File: src/rtl/mem_port_arbiter_if.sv
// Requester-side handshake bundle for mem_port_arbiter: one instance per requester.
// master = requester (core or loader), slave = arbiter.
interface mem_port_arbiter_if #(
  parameter int AW = 32,
  parameter int DW = 32
);
  logic          req;
  logic          we;
  logic [AW-1:0] adr;
  logic [DW-1:0] wdata;
  logic [DW-1:0] rdata;
  logic          ready;

  modport master (output req, we, adr, wdata, input rdata, ready);
  modport slave  (input req, we, adr, wdata, output rdata, ready);
endinterface

File: src/rtl/mem_port_arbiter.sv
// Shares one memory port between the core (c_port) and a loader (d_port); one transaction in flight.
// Define MEM_ARB_CORE_PRIO_EN for fixed core priority instead of round-robin.
module mem_port_arbiter #(
  parameter int AW     = 32,
  parameter int DW     = 32,
  parameter int RD_LAT = 1
) (
  input  logic                  clk,
  input  logic                  reset,
  mem_port_arbiter_if.slave     c_port,
  mem_port_arbiter_if.slave     d_port,
  output logic                  m_we,
  output logic [AW-1:0]         m_adr,
  output logic [DW-1:0]         m_wdata,
  input  logic [DW-1:0]         m_rdata
);

  if (RD_LAT < 1 || RD_LAT > 7) begin : g_bad_rd_lat
    $error("mem_port_arbiter: RD_LAT must be within 1..7");
  end

  typedef enum logic [1:0] {S_IDLE, S_ISSUE, S_WAIT, S_DONE} state_t;

  localparam logic [2:0] LP_WAIT_INIT = 3'(RD_LAT - 1);

  state_t        r_state;
  state_t        w_state_nxt;
  logic          r_owner_d;
  logic          r_we;
  logic [AW-1:0] r_adr;
  logic [DW-1:0] r_wdata;
  logic [2:0]    r_wait_cnt;
  logic [DW-1:0] r_c_rdata;
  logic [DW-1:0] r_d_rdata;
  logic          w_grant;
  logic          w_grant_d;

`ifdef MEM_ARB_CORE_PRIO_EN
  always_comb begin
    w_grant   = c_port.req | d_port.req;
    w_grant_d = ~c_port.req;
  end
`else
  // r_last_d=1 means the loader had the last grant, so the core wins the next tie.
  logic r_last_d;

  always_comb begin
    w_grant   = c_port.req | d_port.req;
    w_grant_d = d_port.req & (~c_port.req | ~r_last_d);
  end
`endif

  // NOTE: every signal assigned in always_comb gets a default first so no latch is inferred.
  always_comb begin
    w_state_nxt = r_state;
    unique case (r_state)
      S_IDLE:  if (w_grant) w_state_nxt = S_ISSUE;
      S_ISSUE: w_state_nxt = r_we ? S_DONE : S_WAIT;
      S_WAIT:  if (r_wait_cnt == 3'd0) w_state_nxt = S_DONE;
      S_DONE:  w_state_nxt = S_IDLE;
      default: w_state_nxt = S_IDLE;
    endcase
  end

  // NOTE: sequential state uses non-blocking assignments so all registers update from pre-edge values.
  always_ff @(posedge clk or posedge reset) begin
    if (reset) r_state <= S_IDLE;
    else       r_state <= w_state_nxt;
  end

  always_ff @(posedge clk or posedge reset) begin
    if (reset) begin
      r_owner_d  <= 1'b0;
      r_we       <= 1'b0;
      r_adr      <= '0;
      r_wdata    <= '0;
      r_wait_cnt <= 3'd0;
      r_c_rdata  <= '0;
      r_d_rdata  <= '0;
`ifndef MEM_ARB_CORE_PRIO_EN
      r_last_d   <= 1'b1;
`endif
    end else begin
      if (r_state == S_IDLE && w_grant) begin
        r_owner_d <= w_grant_d;
        r_we      <= w_grant_d ? d_port.we    : c_port.we;
        r_adr     <= w_grant_d ? d_port.adr   : c_port.adr;
        r_wdata   <= w_grant_d ? d_port.wdata : c_port.wdata;
`ifndef MEM_ARB_CORE_PRIO_EN
        r_last_d  <= w_grant_d;
`endif
      end

      if (r_state == S_ISSUE) begin
        r_wait_cnt <= LP_WAIT_INIT;
      end else if (r_state == S_WAIT) begin
        if (r_wait_cnt != 3'd0) begin
          r_wait_cnt <= r_wait_cnt - 3'd1;
        end else if (r_owner_d) begin
          r_d_rdata <= m_rdata;
        end else begin
          r_c_rdata <= m_rdata;
        end
      end
    end
  end

  // Decoded from the state register so reset clears m_we and ready without waiting for an edge.
  assign m_we         = (r_state == S_ISSUE) && r_we;
  assign m_adr        = r_adr;
  assign m_wdata      = r_wdata;
  assign c_port.ready = (r_state == S_DONE) && !r_owner_d;
  assign d_port.ready = (r_state == S_DONE) &&  r_owner_d;
  assign c_port.rdata = r_c_rdata;
  assign d_port.rdata = r_d_rdata;

endmodule

File: src/flat_wrapper.sv
// flat-port wrapper written by rule: the top's interface ports become plain ports
module mem_port_arbiter_flat 
#(
  parameter int AW     = 32,
  parameter int DW     = 32,
  parameter int RD_LAT = 1
)
  (clk, reset, m_we, m_adr, m_wdata, m_rdata, c_port_req, c_port_we, c_port_adr, c_port_wdata, c_port_rdata, c_port_ready, d_port_req, d_port_we, d_port_adr, d_port_wdata, d_port_rdata, d_port_ready);
  mem_port_arbiter_if #(.AW(AW), .DW(DW)) c_port_i ();
  mem_port_arbiter_if #(.AW(AW), .DW(DW)) d_port_i ();
  input  logic clk;
  input  logic reset;
  output logic m_we;
  output logic [AW-1:0] m_adr;
  output logic [DW-1:0] m_wdata;
  input  logic [DW-1:0] m_rdata;
  input wire logic [$bits(c_port_i.req)-1:0] c_port_req;
  input wire logic [$bits(c_port_i.we)-1:0] c_port_we;
  input wire logic [$bits(c_port_i.adr)-1:0] c_port_adr;
  input wire logic [$bits(c_port_i.wdata)-1:0] c_port_wdata;
  output wire logic [$bits(c_port_i.rdata)-1:0] c_port_rdata;
  output wire logic [$bits(c_port_i.ready)-1:0] c_port_ready;
  input wire logic [$bits(d_port_i.req)-1:0] d_port_req;
  input wire logic [$bits(d_port_i.we)-1:0] d_port_we;
  input wire logic [$bits(d_port_i.adr)-1:0] d_port_adr;
  input wire logic [$bits(d_port_i.wdata)-1:0] d_port_wdata;
  output wire logic [$bits(d_port_i.rdata)-1:0] d_port_rdata;
  output wire logic [$bits(d_port_i.ready)-1:0] d_port_ready;
  assign c_port_i.req = c_port_req;
  assign c_port_i.we = c_port_we;
  assign c_port_i.adr = c_port_adr;
  assign c_port_i.wdata = c_port_wdata;
  assign c_port_rdata = c_port_i.rdata;
  assign c_port_ready = c_port_i.ready;
  assign d_port_i.req = d_port_req;
  assign d_port_i.we = d_port_we;
  assign d_port_i.adr = d_port_adr;
  assign d_port_i.wdata = d_port_wdata;
  assign d_port_rdata = d_port_i.rdata;
  assign d_port_ready = d_port_i.ready;
  mem_port_arbiter #(.AW(AW), .DW(DW), .RD_LAT(RD_LAT)) u_core (.clk(clk), .reset(reset), .c_port(c_port_i), .d_port(d_port_i), .m_we(m_we), .m_adr(m_adr), .m_wdata(m_wdata), .m_rdata(m_rdata));
endmodule
File: config.mk
export PLATFORM = asap7
export DESIGN_NAME = mem_port_arbiter_flat
export DESIGN_NICKNAME = d
export VERILOG_FILES = /design/src/rtl/mem_port_arbiter_if.sv /design/src/rtl/mem_port_arbiter.sv /design/src/flat_wrapper.sv
export SDC_FILE = /design/constraint.sdc
export NUM_CORES = 1
export LEC_CHECK = 0
export ABC_AREA = 1
export ABC_CLOCK_PERIOD_IN_PS = 1280
export BUFFER_PORTS_ARGS = -buffer_cell BUFx4_ASAP7_75t_R
export CAP_MARGIN = 20
export CORE_MARGIN = 1.5
export CORE_UTILIZATION = 25
export CORNER = WC
export CTS_BUF_LIST = BUFx4_ASAP7_75t_R
export DETAILED_ROUTE_END_ITERATION = 12
export SYNTH_ARGS = -nofsm -noshare
export SYNTH_HDL_FRONTEND = slang
export SYNTH_SLANG_ARGS = --single-unit
File: constraint.sdc
# times in ps, capacitances in fF
create_clock -name clk -period 1280 [get_ports clk]
set_clock_uncertainty 20 [all_clocks]
set_input_delay 384 -clock clk [delete_from_list [all_inputs] [get_ports clk]]
set_output_delay 384 -clock clk [all_outputs]
set_load 2 [all_outputs]
==> results by group, run 1 <==
Outcome
  – Status: completed

Worst setup path
  – Req. time, crit path: between 800 and 900 ps
  – Reg2reg end: u_core.m_adr[30]$_DFFE_PP0P_
  – Start-to-end type of the worst setup path: flop to output port
  – Arrival time reported for the critical path endpoint: around 560 ps
  – R2R Setup Slk: ~630 ps
  – Sort of element at the end of the critical path: output port
  – Launch point of the worst reg-to-reg path: u_core.r_state[1]$_DFFE_PP0P_
  – Register-to-Register Path Depth: 6
  – Startpoint class of the critical path: flop
  – Max Fanout on Critical Path: 43

Logic synthesis
  – Most used flip-flop cell after synthesis: DFFASRHQNx1_ASAP7_75t_R
  – Syn Std Cell Area: approximately 120 sq um
  – Largest cells by area after synthesis: DFFASRHQNx1_ASAP7_75t_R 44%, OAI21x1_ASAP7_75t_R 20%, NAND2x1_ASAP7_75t_R 10%, NAND3x1_ASAP7_75t_R 8.9%, NOR2x1_ASAP7_75t_R 5.2%
  – Synth cell count leaders: 199 x OAI21x1_ASAP7_75t_R, 136 x DFFASRHQNx1_ASAP7_75t_R, 135 x INVx1_ASAP7_75t_R, 134 x NAND2x1_ASAP7_75t_R, 70 x NOR2x1_ASAP7_75t_R
  – Yosys cell types: 25
  – Async set-or-reset flop fraction in the synthesized netlist: between 90% and 100%
  – Post-synth top area share: between 40 and 50%
  – Yosys warns: 1
  – Sequential area share after synthesis: between 40% and 50%
  – Library cell with the highest instance count after synthesis: OAI21x1_ASAP7_75t_R
  – Number of instances in the synthesized netlist: 812
  – Library cell with the largest summed area after synthesis: DFFASRHQNx1_ASAP7_75t_R
  – Synthesized area per cell: about 0.14 sq um
  – #FFs+latches synth: 136

Drt
  – DR WL/cell: between 2 and 2.5 um
  – Drt drc: 0
  – DRT Pass-1 Iters: 4
  – Total length of routed wires: around 3200 um
  – Average via count per standard cell: 6.14
  – Vias after detailed routing: 8530
  – Drt initial violations: 83
  – Number of routed nets with antenna violations: 0

GRT
  – First-pass GRT wire length: slightly below 5000 um
  – All-layer global routing usage: under 10%
  – Grt ovf: 0
  – Pin count of the biggest net entering global routing: 67
  – Via count of the first global-routing pass: around 8200

Die
  – Boundary Pins: around 300
  – Chip height: between 20 and 25 um
  – Area inside the core boundary: ~460 sq um
  – Total die area: between 600 and 700 sq um
  – Starting density of the core: ~25%
  – Die span in x: about 25 um
  – FP Rows: between 70 and 80

Worst hold path
  – Startpoint of the tightest hold check path: u_core.r_last_d$_DFFE_PP1P_
  – Hold Path Stages: 1
  – WHS Endpoint: u_core.r_last_d$_DFFE_PP1P_
  – Tightest Hold Check Type: flop to flop

Timing
  – Setup repair after global routing missed its margin: false
  – Count of endpoints failing setup in the final report: 0
  – Total negative slack for setup checks: 0 ps
  – Max transition margin: 16.4%
  – Final Hold Violating Endpoints: 0
  – Tightest Pin Transition: approximately 270 ps
  – Min Clock Period, post-route: between 900 and 1000 ps
  – Final clock period utilization by the worst path: between 70% and 80%
  – Final Slew Violations: 0
  – Maximum clock frequency: 1040 MHz

Job
  – Max_cap viols: 0

Place
  – Routability Congestion: ~0.55
  – Post-detailed-placement half-perimeter wirelength: between 2000 and 2500 um
  – Port bufs: between 200 and 300

Pwr
  – Worst-case vdd ir drop: around 0.0021 V
  – Design internal power: 0.346 mW
  – Share of power burned in combinational logic: 60.4%
  – Clock power frac: ~10%
  – Pwr per Cell Area: 4010 nW/um^2
  – Switching power total: ~0.28 mW
  – Leak: around 1400 nW
  – Register share of total power: between 20% and 30%
  – Final Power: approximately 0.62 mW
  – Switching share of power: between 40% and 50%

Clock tree
  – H-tree Lvls: 4
  – Quantity of hold-fixing buffers added after cts: 0
  – Clock tree from TritonCTS: done
  – Number of clock sinks: between 100 and 150
  – Setup Fix Bufs, Post-CTS: 0
  – Worst-path clk slew: about 39 ps
  – Max clock buf depth: 2
  – Number of buffers added by the clock tree synthesis step: 17
  – Clock root buffer: BUFx4_ASAP7_75t_R
  – Worst-skew pair later-pin latency: 123 ps
  – Post-cts gate resize count: 0

Layout
  – Fraction of final layout cells sized beyond drive strength 1: between 20 and 30%
  – Area growth from synthesis to layout: 33.2%
  – Number of antenna cells inserted: 0
  – Nets: 1384
  – Filler Cell Count: about 2200
==> power by group through the flow <==
| stage | clock network (mW) | registers, mW | logic, mW |
|---|---|---|---|
| floorplan | 0 | 0.186 | 0.274 |
| global placement | 0 | 0.189 | 0.381 |
| detailed placement | 0 | 0.189 | 0.382 |
| CTS | 0.0643 | 0.186 | 0.383 |
| global route | 0.0678 | 0.188 | 0.401 |
| finish | 0.0616 | 0.186 | 0.377 |
==> how the worst max path moves through the flow <==
stage                     depth (start not counted)                         start                            to
final                                             3  u_core.r_owner_d$_DFFE_PP0P_                  d_port_ready
after global routing                              3  u_core.r_owner_d$_DFFE_PP0P_                  d_port_ready
after CTS                                         3  u_core.r_owner_d$_DFFE_PP0P_                  d_port_ready
after detailed placement                          7                    d_port_req  u_core.m_adr[19]$_DFFE_PP0P_
after global placement                            7                    d_port_req  u_core.m_adr[16]$_DFFE_PP0P_
after floorplan                                   1                         reset   u_core.r_last_d$_DFFE_PP1P_
==> layout make-up <==
type / instances / area, sq um / area share, %
inverter: 138 / 6.25 / 4.02
multi-input combinational: 480 / 52.9 / 34.0
tap: 158 / 4.61 / 2.96
timing repair buffer: 309 / 31.5 / 20.2
sequential: 136 / 51.6 / 33.1
tie: 136 / 5.95 / 3.82
clock buffer: 17 / 1.74 / 1.12
clock inverter: 15 / 1.09 / 0.703
==> state kept, by name, indices dropped and copies added, names as in the netlist <==
signal and flops:
u_core.c_port.rdata 32, u_core.d_port.rdata 32, u_core.m_adr 32, u_core.m_wdata 32
u_core.r_last_d 1, u_core.r_owner_d 1, u_core.r_state 2, u_core.r_wait_cnt 3
u_core.r_we 1
==> cells by family after synthesis <==
| logic type | synth area share (%) |
|---|---|
| AND/OR/NAND/NOR | 24.9 |
| AO/OA/AOI/OAI | 20.2 |
| flip-flops | 44.1 |
| buffers and inverters | 10.5 |
| other | 0.0374 |
| XOR/XNOR | 0.137 |
==> cell usage in the layout, fill, tap and decap left out <==
| cell | instances |
|---|---|
| INVx4_ASAP7_75t_R | 6 |
| BUFx2_ASAP7_75t_R | 2 |
| NOR2x2_ASAP7_75t_R | 2 |
| INVx1_ASAP7_75t_R | 132 |
| TIEHIx1_ASAP7_75t_R | 136 |
| OA21x2_ASAP7_75t_R | 1 |
| AO21x1_ASAP7_75t_R | 1 |
| BUFx5_ASAP7_75t_R | 4 |
| BUFx3_ASAP7_75t_R | 6 |
| OR2x2_ASAP7_75t_R | 1 |
| BUFx4_ASAP7_75t_R | 313 |
| INVx2_ASAP7_75t_R | 7 |
| AOI21x1_ASAP7_75t_R | 1 |
| OAI21x1_ASAP7_75t_R | 199 |
| AND3x1_ASAP7_75t_R | 2 |
| NAND3x1_ASAP7_75t_R | 65 |
| XNOR2x2_ASAP7_75t_R | 1 |
| NAND2x1_ASAP7_75t_R | 134 |
| INVx3_ASAP7_75t_R | 6 |
| NOR2x1_ASAP7_75t_R | 70 |
| DFFASRHQNx1_ASAP7_75t_R | 136 |
| BUFx6f_ASAP7_75t_R | 1 |
| NAND2x2_ASAP7_75t_R | 2 |
| OA211x2_ASAP7_75t_R | 1 |
| INVx5_ASAP7_75t_R | 2 |
==> stage by stage <==
stage,utilization [%],hold WS [ps],setup slack [ps],cell area (sq um),cells
after floorplan,-,58.9,49.3,123,947
after global placement,33.2,71.6,358,153,1357
after detailed placement,33.2,71.9,352,153,1357
after CTS,33.8,72.0,294,156,1389
after global routing,33.8,75.2,272,156,1389
final,33.8,69.3,316,156,1389
==> worst max-delay path: stages (launching register included) <==
cell and delay [ps]:
DFFASRHQNx1_ASAP7_75t_R 175, INVx4_ASAP7_75t_R 143, AND3x1_ASAP7_75t_R 70, BUFx4_ASAP7_75t_R 42
==> per-layer routing <==
| metal | vias to the layer above | global-route usage [%] | routed length, um |
|---|---|---|---|
| M7 | - | 0 | 0 |
| M6 | 0 | 0 | 0 |
| M5 | 4 | 2.13 | 129 |
| M4 | 121 | 5.72 | 521 |
| M3 | 551 | 10.6 | 1280 |
| M2 | 4656 | 14.0 | 1240 |
| M1 | 3198 | - | - |
Power figures use the tool's default switching activity.
==> inputs of run 2 (changes only) <==
--- a/config.mk
+++ b/config.mk
@@ -5,8 +5,8 @@
 export SDC_FILE = /design/constraint.sdc
 export NUM_CORES = 1
 export LEC_CHECK = 0
-export ABC_AREA = 1
-export ABC_CLOCK_PERIOD_IN_PS = 1280
+export ABC_AREA = 0
+export ABC_CLOCK_PERIOD_IN_PS = 790
 export BUFFER_PORTS_ARGS = -buffer_cell BUFx4_ASAP7_75t_R
 export CAP_MARGIN = 20
 export CORE_MARGIN = 1.5
==> constraint.sdc (replaced) <==
# times in ps, capacitances in fF
create_clock -name clk -period 790 [get_ports clk]
set_clock_uncertainty 20 [all_clocks]
set_input_delay 237 -clock clk [delete_from_list [all_inputs] [get_ports clk]]
set_output_delay 237 -clock clk [all_outputs]
set_load 2 [all_outputs]
==> results by group, run 2 <==
Worst setup path
  – Start-to-end type of the worst setup path: flop to output port
  – Max Fanout on Critical Path: 7 (-84%)
  – Cell family contributing the most delay on the critical path: flip-flops
  – Req. time, crit path: 533 ps (-343 ps)
  – Largest stage delay on the critical path: 131 ps (-44 ps)
  – Max stage delay cell, worst path: DFFASRHQNx1_ASAP7_75t_R
  – Arrival time reported for the critical path endpoint: 399 ps (-161 ps)
  – Count of buffering cells on the critical path with inverters included: 2 (unchanged)
  – Cell Chain, Critical Path: INVx2 -> NAND2x1 -> NOR2x1 -> BUFx4
  – Sort of element at the end of the critical path: output port
  – Startpoint class of the critical path: flop

Drt
  – Drt initial violations: 113 (+36%)
  – Drt drc: 0 (unchanged)
  – Total length of routed wires: 2720 um (-14%)
  – Average via count per standard cell: 6.05 (-1.5%)
  – Vias after detailed routing: 7542 (-12%)
  – DRT Pass-1 Iters: 4 (unchanged)
  – Number of routed nets with antenna violations: 0 (unchanged)
  – DR WL/cell: 2.18 um (-4.2%)

Layout
  – Nets: 1256 (-9.2%)
  – Highest-count cells in the layout ignoring fill and taps: 313 x BUFx4_ASAP7_75t_R, 136 x DFFASRHQNx1_ASAP7_75t_R, 136 x TIEHIx1_ASAP7_75t_R
  – Area growth from synthesis to layout: 40.7%
  – Fraction of final layout cells sized beyond drive strength 1: 49.2% (+20 points)
  – Number of antenna cells inserted: 0 (unchanged)
  – Most common library cell in the layout ignoring fill and taps: BUFx4_ASAP7_75t_R
  – End-of-flow core utilization: 35.9% (+2.1 points)

Pwr
  – Pwr per Cell Area: 6730 nW/um^2 (+68%)
  – Leak: 1350 nW (-4.8%)
  – Worst-case vdd ir drop: 0.00138 V (-36%)

Place
  – Port bufs: 296 (unchanged)
  – Routability Congestion: 0.539 (-1.2%)
  – Post-detailed-placement half-perimeter wirelength: 2080 um (-12%)

Logic synthesis
  – Syn Std Cell Area: 98.1 sq um (-16%)
  – Sequential area share after synthesis: 52.6% (+8.5 points)
  – Yosys cell types: 24 (-4.0%)
  – Async set-or-reset flop fraction in the synthesized netlist: 100% (unchanged)
  – Yosys warns: 1 (unchanged)
  – Most used flip-flop cell after synthesis: DFFASRHQNx1_ASAP7_75t_R
  – Largest cells by area after synthesis: DFFASRHQNx1_ASAP7_75t_R 53%, OA22x2_ASAP7_75t_R 9.7%, OA21x2_ASAP7_75t_R 6.9%, NAND2x1_ASAP7_75t_R 6.4%, INVx1_ASAP7_75t_R 6.1%
  – Synthesized area per cell: 0.146 sq um (+1.7%)
  – Post-synth top area share: 52.6% (+8.5 points)
  – #FFs+latches synth: 136 (unchanged)
  – Library cell with the largest summed area after synthesis: DFFASRHQNx1_ASAP7_75t_R
  – Synth cell count leaders: 136 x DFFASRHQNx1_ASAP7_75t_R, 136 x INVx1_ASAP7_75t_R, 72 x NAND2x1_ASAP7_75t_R
  – Number of instances in the synthesized netlist: 670 (-17%)

Timing
  – Count of endpoints failing setup in the final report: 0 (unchanged)
  – Final Hold Violating Endpoints: 0 (unchanged)
  – Maximum clock frequency: 1520 MHz
  – Min Clock Period, post-route: 656 ps
  – Setup repair after global routing missed its margin: false
  – Final clock period utilization by the worst path: 83.1%
  – Tightest Pin Transition: 186 ps (-81.7 ps)
  – Total negative slack for setup checks: 0 ps (unchanged)
  – Final Slew Violations: 0 (unchanged)
  – Max transition margin: 41.9% (+26 points)

Die
  – Starting density of the core: 25.5% (+0.16 points)
  – Die span in x: 22.8 um (-7.4%)
  – Boundary Pins: 297 (unchanged)
  – Chip height: 22.8 um (-7.4%)
  – Area inside the core boundary: 384 sq um (-17%)
  – FP Rows: 72 (-8.9%)
  – Total die area: 520 sq um (-14%)

GRT
  – Grt ovf: 0 (unchanged)
  – First-pass GRT wire length: 4180 um (-14%)
  – Pin count of the biggest net entering global routing: 67 (unchanged)
  – All-layer global routing usage: 6.36% (-0.12 points)
  – Via count of the first global-routing pass: 7268 (-11%)

Clock tree
  – Clock root buffer: BUFx4_ASAP7_75t_R
  – Number of buffers added by the clock tree synthesis step: 17 (unchanged)
  – Quantity of hold-fixing buffers added after cts: 0 (unchanged)
  – Max clock buf depth: 2 (unchanged)
  – Number of clock sinks: 136 (unchanged)
  – Worst-skew pair later-pin latency: 112 ps (-10 ps)
  – Worst-path clk slew: 37 ps (-2 ps)
  – Setup Fix Bufs, Post-CTS: 0 (unchanged)
  – H-tree Lvls: 4 (unchanged)
  – Clock tree from TritonCTS: done
  – Post-cts gate resize count: 0 (unchanged)

Worst hold path
  – Tightest Hold Check Type: flop to flop

Outcome
  – Status: completed

Job
  – Max_cap viols: 0 (unchanged)
## run 2: through the flow
| step | instance area [sq um] | instances | power, mW | hold slack, ps | worst slack [ps] |
|---|---|---|---|---|---|
| after floorplan | 104 | 805 | 0.666 | 63.7 | 118 |
| after global placement | 135 | 1215 | 0.840 | 66.8 | 168 |
| after detailed placement | 135 | 1215 | 0.842 | 68.6 | 168 |
| after CTS | 138 | 1247 | 0.940 | 68.2 | 122 |
| after global routing | 138 | 1247 | 0.971 | 69.4 | 103 |
| final | 138 | 1247 | 0.928 | 66.7 | 134 |
## run 2: area by class of cell
cell class	count	area [sq um]
repair buffers	310	31.5
fillers	1909	246
multi-input cells	352	35.9
tie cells	136	5.95
clock inverters	15	1.08
flip-flops and latches	136	51.6
well taps	144	4.20
clock buffers	17	1.74
inverters	137	6.07
## run 2: cell families after synthesis
kind of cell,after synthesis,synth area share [%]
AOI/OAI and AO/OA,204,23.3
buffers and inverters,181,10.8
and+or+nand+nor,148,13.3
DFF,136,52.6
other,1,0.0446
## run 2: routing by layer
metal  up-vias  GRT usage (%)  wire (um)  part of all wire, %
M5           0           3.24        197                  7.2
M4         172           5.07        411                   15
M3         516           10.7       1110                   41
M7           -              0          0                    0
M2        4026           12.9       1000                   37
M1        2828              -          -                    -
M6           0              0          0                    0
## run 2: worst paths after layout
| kind | from | endpoint | slack (ps) | depth (start not counted) |
|---|---|---|---|---|
| setup / recovery | u_core.r_state[0]$_DFFE_PP0P_ | m_we | 134 | 4 |
| max in group asynchronous | reset | u_core.c_port.rdata[30]$_DFFE_PP0P_ | 435 | 3 |
| min in group asynchronous | reset | u_core.m_adr[19]$_DFFE_PP0P_ | 142 | 2 |
| setup reg to reg | u_core.r_state[0]$_DFFE_PP0P_ | u_core.c_port.rdata[6]$_DFFE_PP0P_ | 256 | 5 |
| hold reg to reg | u_core.r_we$_DFFE_PP0P_ | u_core.r_we$_DFFE_PP0P_ | 67 | 1 |
| hold / removal | u_core.r_we$_DFFE_PP0P_ | u_core.r_we$_DFFE_PP0P_ | 67 | 1 |
## run 2: power breakdown
part | internal (mW) | switching [mW] | leakage (nW)
clock network | 0.0357 | 0.0609 | 43.6
registers | 0.287 | 0.0416 | 355
logic | 0.284 | 0.217 | 949
total | 0.607 | 0.320 | 1350
==> inputs of run 3 (changes only) <==
--- a/config.mk
+++ b/config.mk
@@ -6,7 +6,7 @@
 export NUM_CORES = 1
 export LEC_CHECK = 0
 export ABC_AREA = 0
-export ABC_CLOCK_PERIOD_IN_PS = 790
+export ABC_CLOCK_PERIOD_IN_PS = 590
 export BUFFER_PORTS_ARGS = -buffer_cell BUFx4_ASAP7_75t_R
 export CAP_MARGIN = 20
 export CORE_MARGIN = 1.5
==> constraint.sdc (replaced) <==
# times in ps, capacitances in fF
create_clock -name clk -period 590 [get_ports clk]
set_clock_uncertainty 20 [all_clocks]
set_input_delay 177 -clock clk [delete_from_list [all_inputs] [get_ports clk]]
set_output_delay 177 -clock clk [all_outputs]
set_load 2 [all_outputs]
==> results by group, run 3 (synthesis gave the netlist of run 2 again) <==
Timing
  – Final Hold Violating Endpoints: 0 (unchanged)
  – Max transition margin: 36.2% (-5.7 points)
  – Maximum clock frequency: 1750 MHz
  – Minimum hold slack: 69.8 ps (+3.11 ps)
  – Final Slew Violations: 0 (unchanged)
  – Crit path setup slack, layout: 18.4 ps (-115 ps)
  – Total negative slack for setup checks: 0 ps (unchanged)
  – Final clock period utilization by the worst path: between 90 and 100%
  – Min Clock Period, post-route: approximately 570 ps
  – Setup repair after global routing missed its margin: true
  – Count of endpoints failing setup in the final report: 0 (unchanged)
  – Tightest Pin Transition: 204 ps (+18.2 ps)

Worst setup path
  – Cell Chain, Critical Path: INVx1 -> AND3x1 -> BUFx4
  – Count of buffering cells on the critical path with inverters included: 2 (unchanged)
  – Launch point of the worst reg-to-reg path: u_core.r_wait_cnt[0]$_DFFE_PP0P_
  – Start-to-end type of the worst setup path: flop to output port
  – Max stage delay cell, worst path: DFFASRHQNx1_ASAP7_75t_R
  – Cell family contributing the most delay on the critical path: flip-flops
  – Source of the critical timing path: u_core.r_state[1]$_DFFE_PP0P_
  – CP endpoint: c_port_ready
  – R2R Setup Slk: 116 ps (-140 ps)
  – Reg2reg end: u_core.c_port.rdata[31]$_DFFE_PP0P_
  – Arrival time reported for the critical path endpoint: 375 ps (-25 ps)
  – Register-to-Register Path Depth: 5 (unchanged)
  – Req. time, crit path: 393 ps (-140 ps)
  – Sort of element at the end of the critical path: output port
  – Largest stage delay on the critical path: 116 ps (-16 ps)
  – Depth of the critical timing path with buffers and inverters included: 3 (-1)
  – Max Fanout on Critical Path: 5 (-2)
  – Startpoint class of the critical path: flop

Pwr
  – Worst-case vdd ir drop: 0.00222 V (+60%)
  – Leak: 1360 nW (+1.0%)
  – Final Power: 1.25 mW (+35%)
  – Switching power total: 0.427 mW (+34%)
  – Switching share of power: 34.1% (-0.33 points)
  – Share of power burned in combinational logic: 54.4% (+0.3 points)
  – Design internal power: 0.823 mW (+36%)
  – Pwr per Cell Area: 9030 nW/um^2 (+34%)
  – Register share of total power: 35.1% (-0.4 points)
  – Clock power frac: 10.5% (about the same)

Job
  – Max_cap viols: 0 (unchanged)

Die
  – Die span in x: 22.8 um (unchanged)
  – Boundary Pins: 297 (unchanged)
  – FP Rows: 72 (unchanged)
  – Total die area: 520 sq um (unchanged)
  – Starting density of the core: 25.5% (unchanged)
  – Area inside the core boundary: 384 sq um (unchanged)
  – Chip height: 22.8 um (unchanged)

GRT
  – Pin count of the biggest net entering global routing: 65 (-3.0%)
  – M4 Resource Use GR: 4.98% (-0.088 points)
  – Peak-usage layer in the global routing report: M2
  – Global Route M2 Usage: 13.5% (+0.63 points)
  – First-pass GRT wire length: 4250 um (+1.6%)
  – All-layer global routing usage: 6.55% (+0.18 points)
  – Grt ovf: 0 (unchanged)
  – M3 Resource Use GR: 10.7% (+0.039 points)
  – Via count of the first global-routing pass: 7274 (+0.083%)

Clock tree
  – Quantity of hold-fixing buffers added after cts: 0 (unchanged)
  – Worst-path clk slew: 36 ps (about the same)
  – Number of buffers added by the clock tree synthesis step: 17 (unchanged)
  – Clock tree from TritonCTS: done
  – Max clock buf depth: 2 (unchanged)
  – Post-cts gate resize count: 0 (unchanged)
  – Worst-skew pair later-pin latency: 115 ps (+2 ps)
  – H-tree Lvls: 4 (unchanged)
  – Number of clock sinks: 136 (unchanged)
  – Clock root buffer: BUFx4_ASAP7_75t_R

Layout
  – Most common library cell in the layout ignoring fill and taps: BUFx4_ASAP7_75t_R
  – Number of antenna cells inserted: 0 (unchanged)
  – Nets: 1262 (+0.48%)
  – Layout Cells excl Fill: 1253 (+0.48%)
  – Area growth from synthesis to layout: 41.4%
  – Highest-count cells in the layout ignoring fill and taps: 317 x BUFx4_ASAP7_75t_R, 136 x DFFASRHQNx1_ASAP7_75t_R, 136 x TIEHIx1_ASAP7_75t_R
  – Fraction of final layout cells sized beyond drive strength 1: 49.5% (+0.27 points)

Drt
  – DR WL/cell: 2.22 um (+1.8%)
  – Average via count per standard cell: 6.07 (+0.42%)
  – Drt initial violations: 89 (-21%)
  – DRT Pass-1 Iters: 4 (unchanged)
  – Total length of routed wires: 2780 um (+2.3%)
  – Drt drc: 0 (unchanged)
  – Vias after detailed routing: 7610 (+0.90%)
  – Number of routed nets with antenna violations: 0 (unchanged)

Place
  – Cell count after placement: 1217 (+0.16%)
  – Post-placement setup slack: 86.9 ps (-80.8 ps)
  – Post-detailed-placement half-perimeter wirelength: 2090 um (+0.39%)
  – Port bufs: 296 (unchanged)
  – Routability Congestion: 0.539 (about the same)

Outcome
  – Status: completed

Worst hold path
  – Tightest Hold Check Type: flop to flop
-- run 3: repair_timing --
item | in CTS | in global routing
pin swaps | 0 | 1
setup endpoints to repair | 2 | 3
setup buffers | 4 | 0
hold endpoints to repair | 0 | 0
-- run 3: final cells by class --
cell class,instances,area (sq um)
Fill cell,1909,246
Sequential cell,136,51.6
Multi-Input combinational cell,352,35.9
Timing Repair Buffer,316,32.1
Inverter,137,6.08
Tie cell,136,5.95
Tap cell,144,4.20
Clock buffer,21,2.14
Clock inverter,11,0.700
-- run 3: through the flow --
step,instance area (sq um),util (%)
2_1_floorplan,104,-
3_3_place_gp,135,35.3
3_5_place_dp,135,35.3
4_1_cts,139,36.1
5_1_grt,139,36.1
6_report,139,36.1
-- run 3: worst min path at each step --
| stage | from | endpoint | slack, ps | depth (start not counted) |
|---|---|---|---|---|
| floorplan | u_core.r_we$_DFFE_PP0P_ | u_core.r_we$_DFFE_PP0P_ | 64 | 1 |
| detailed placement | u_core.r_we$_DFFE_PP0P_ | u_core.r_we$_DFFE_PP0P_ | 71 | 1 |
| finish | u_core.r_we$_DFFE_PP0P_ | u_core.r_we$_DFFE_PP0P_ | 70 | 1 |
| CTS | u_core.r_we$_DFFE_PP0P_ | u_core.r_we$_DFFE_PP0P_ | 70 | 1 |
| global placement | u_core.r_we$_DFFE_PP0P_ | u_core.r_we$_DFFE_PP0P_ | 72 | 1 |
| global route | reset | u_core.d_port.rdata[4]$_DFFE_PP0P_ | 59 | 2 |
-- run 3: layer usage --
metal / share of wire, % / vias up / routed length (um)
M3: 40 / 544 / 1110
M7: 0 / - / 0
M2: 38 / 4044 / 1050
M6: 0 / 0 / 0
M5: 8.0 / 0 / 222
M1: - / 2840 / -
M4: 14 / 182 / 395
-- run 3: worst reg2reg max path, stage delays in order (launching register included) --
cell and delay (ps):
DFFASRHQNx1_ASAP7_75t_R 120, NAND2x1_ASAP7_75t_R 32, OR5x1_ASAP7_75t_R 92, BUFx6f_ASAP7_75t_R 67, NAND2x1_ASAP7_75t_R 75, OA21x2_ASAP7_75t_R 38
-- run 3: power groups by stage --
stage	clock [mW]	combinational [mW]	sequential, mW
final	0.132	0.681	0.439
after CTS	0.137	0.690	0.439
after global placement	0	0.680	0.446
after floorplan	0	0.450	0.441
after detailed placement	0	0.682	0.447
after global routing	0.144	0.719	0.445
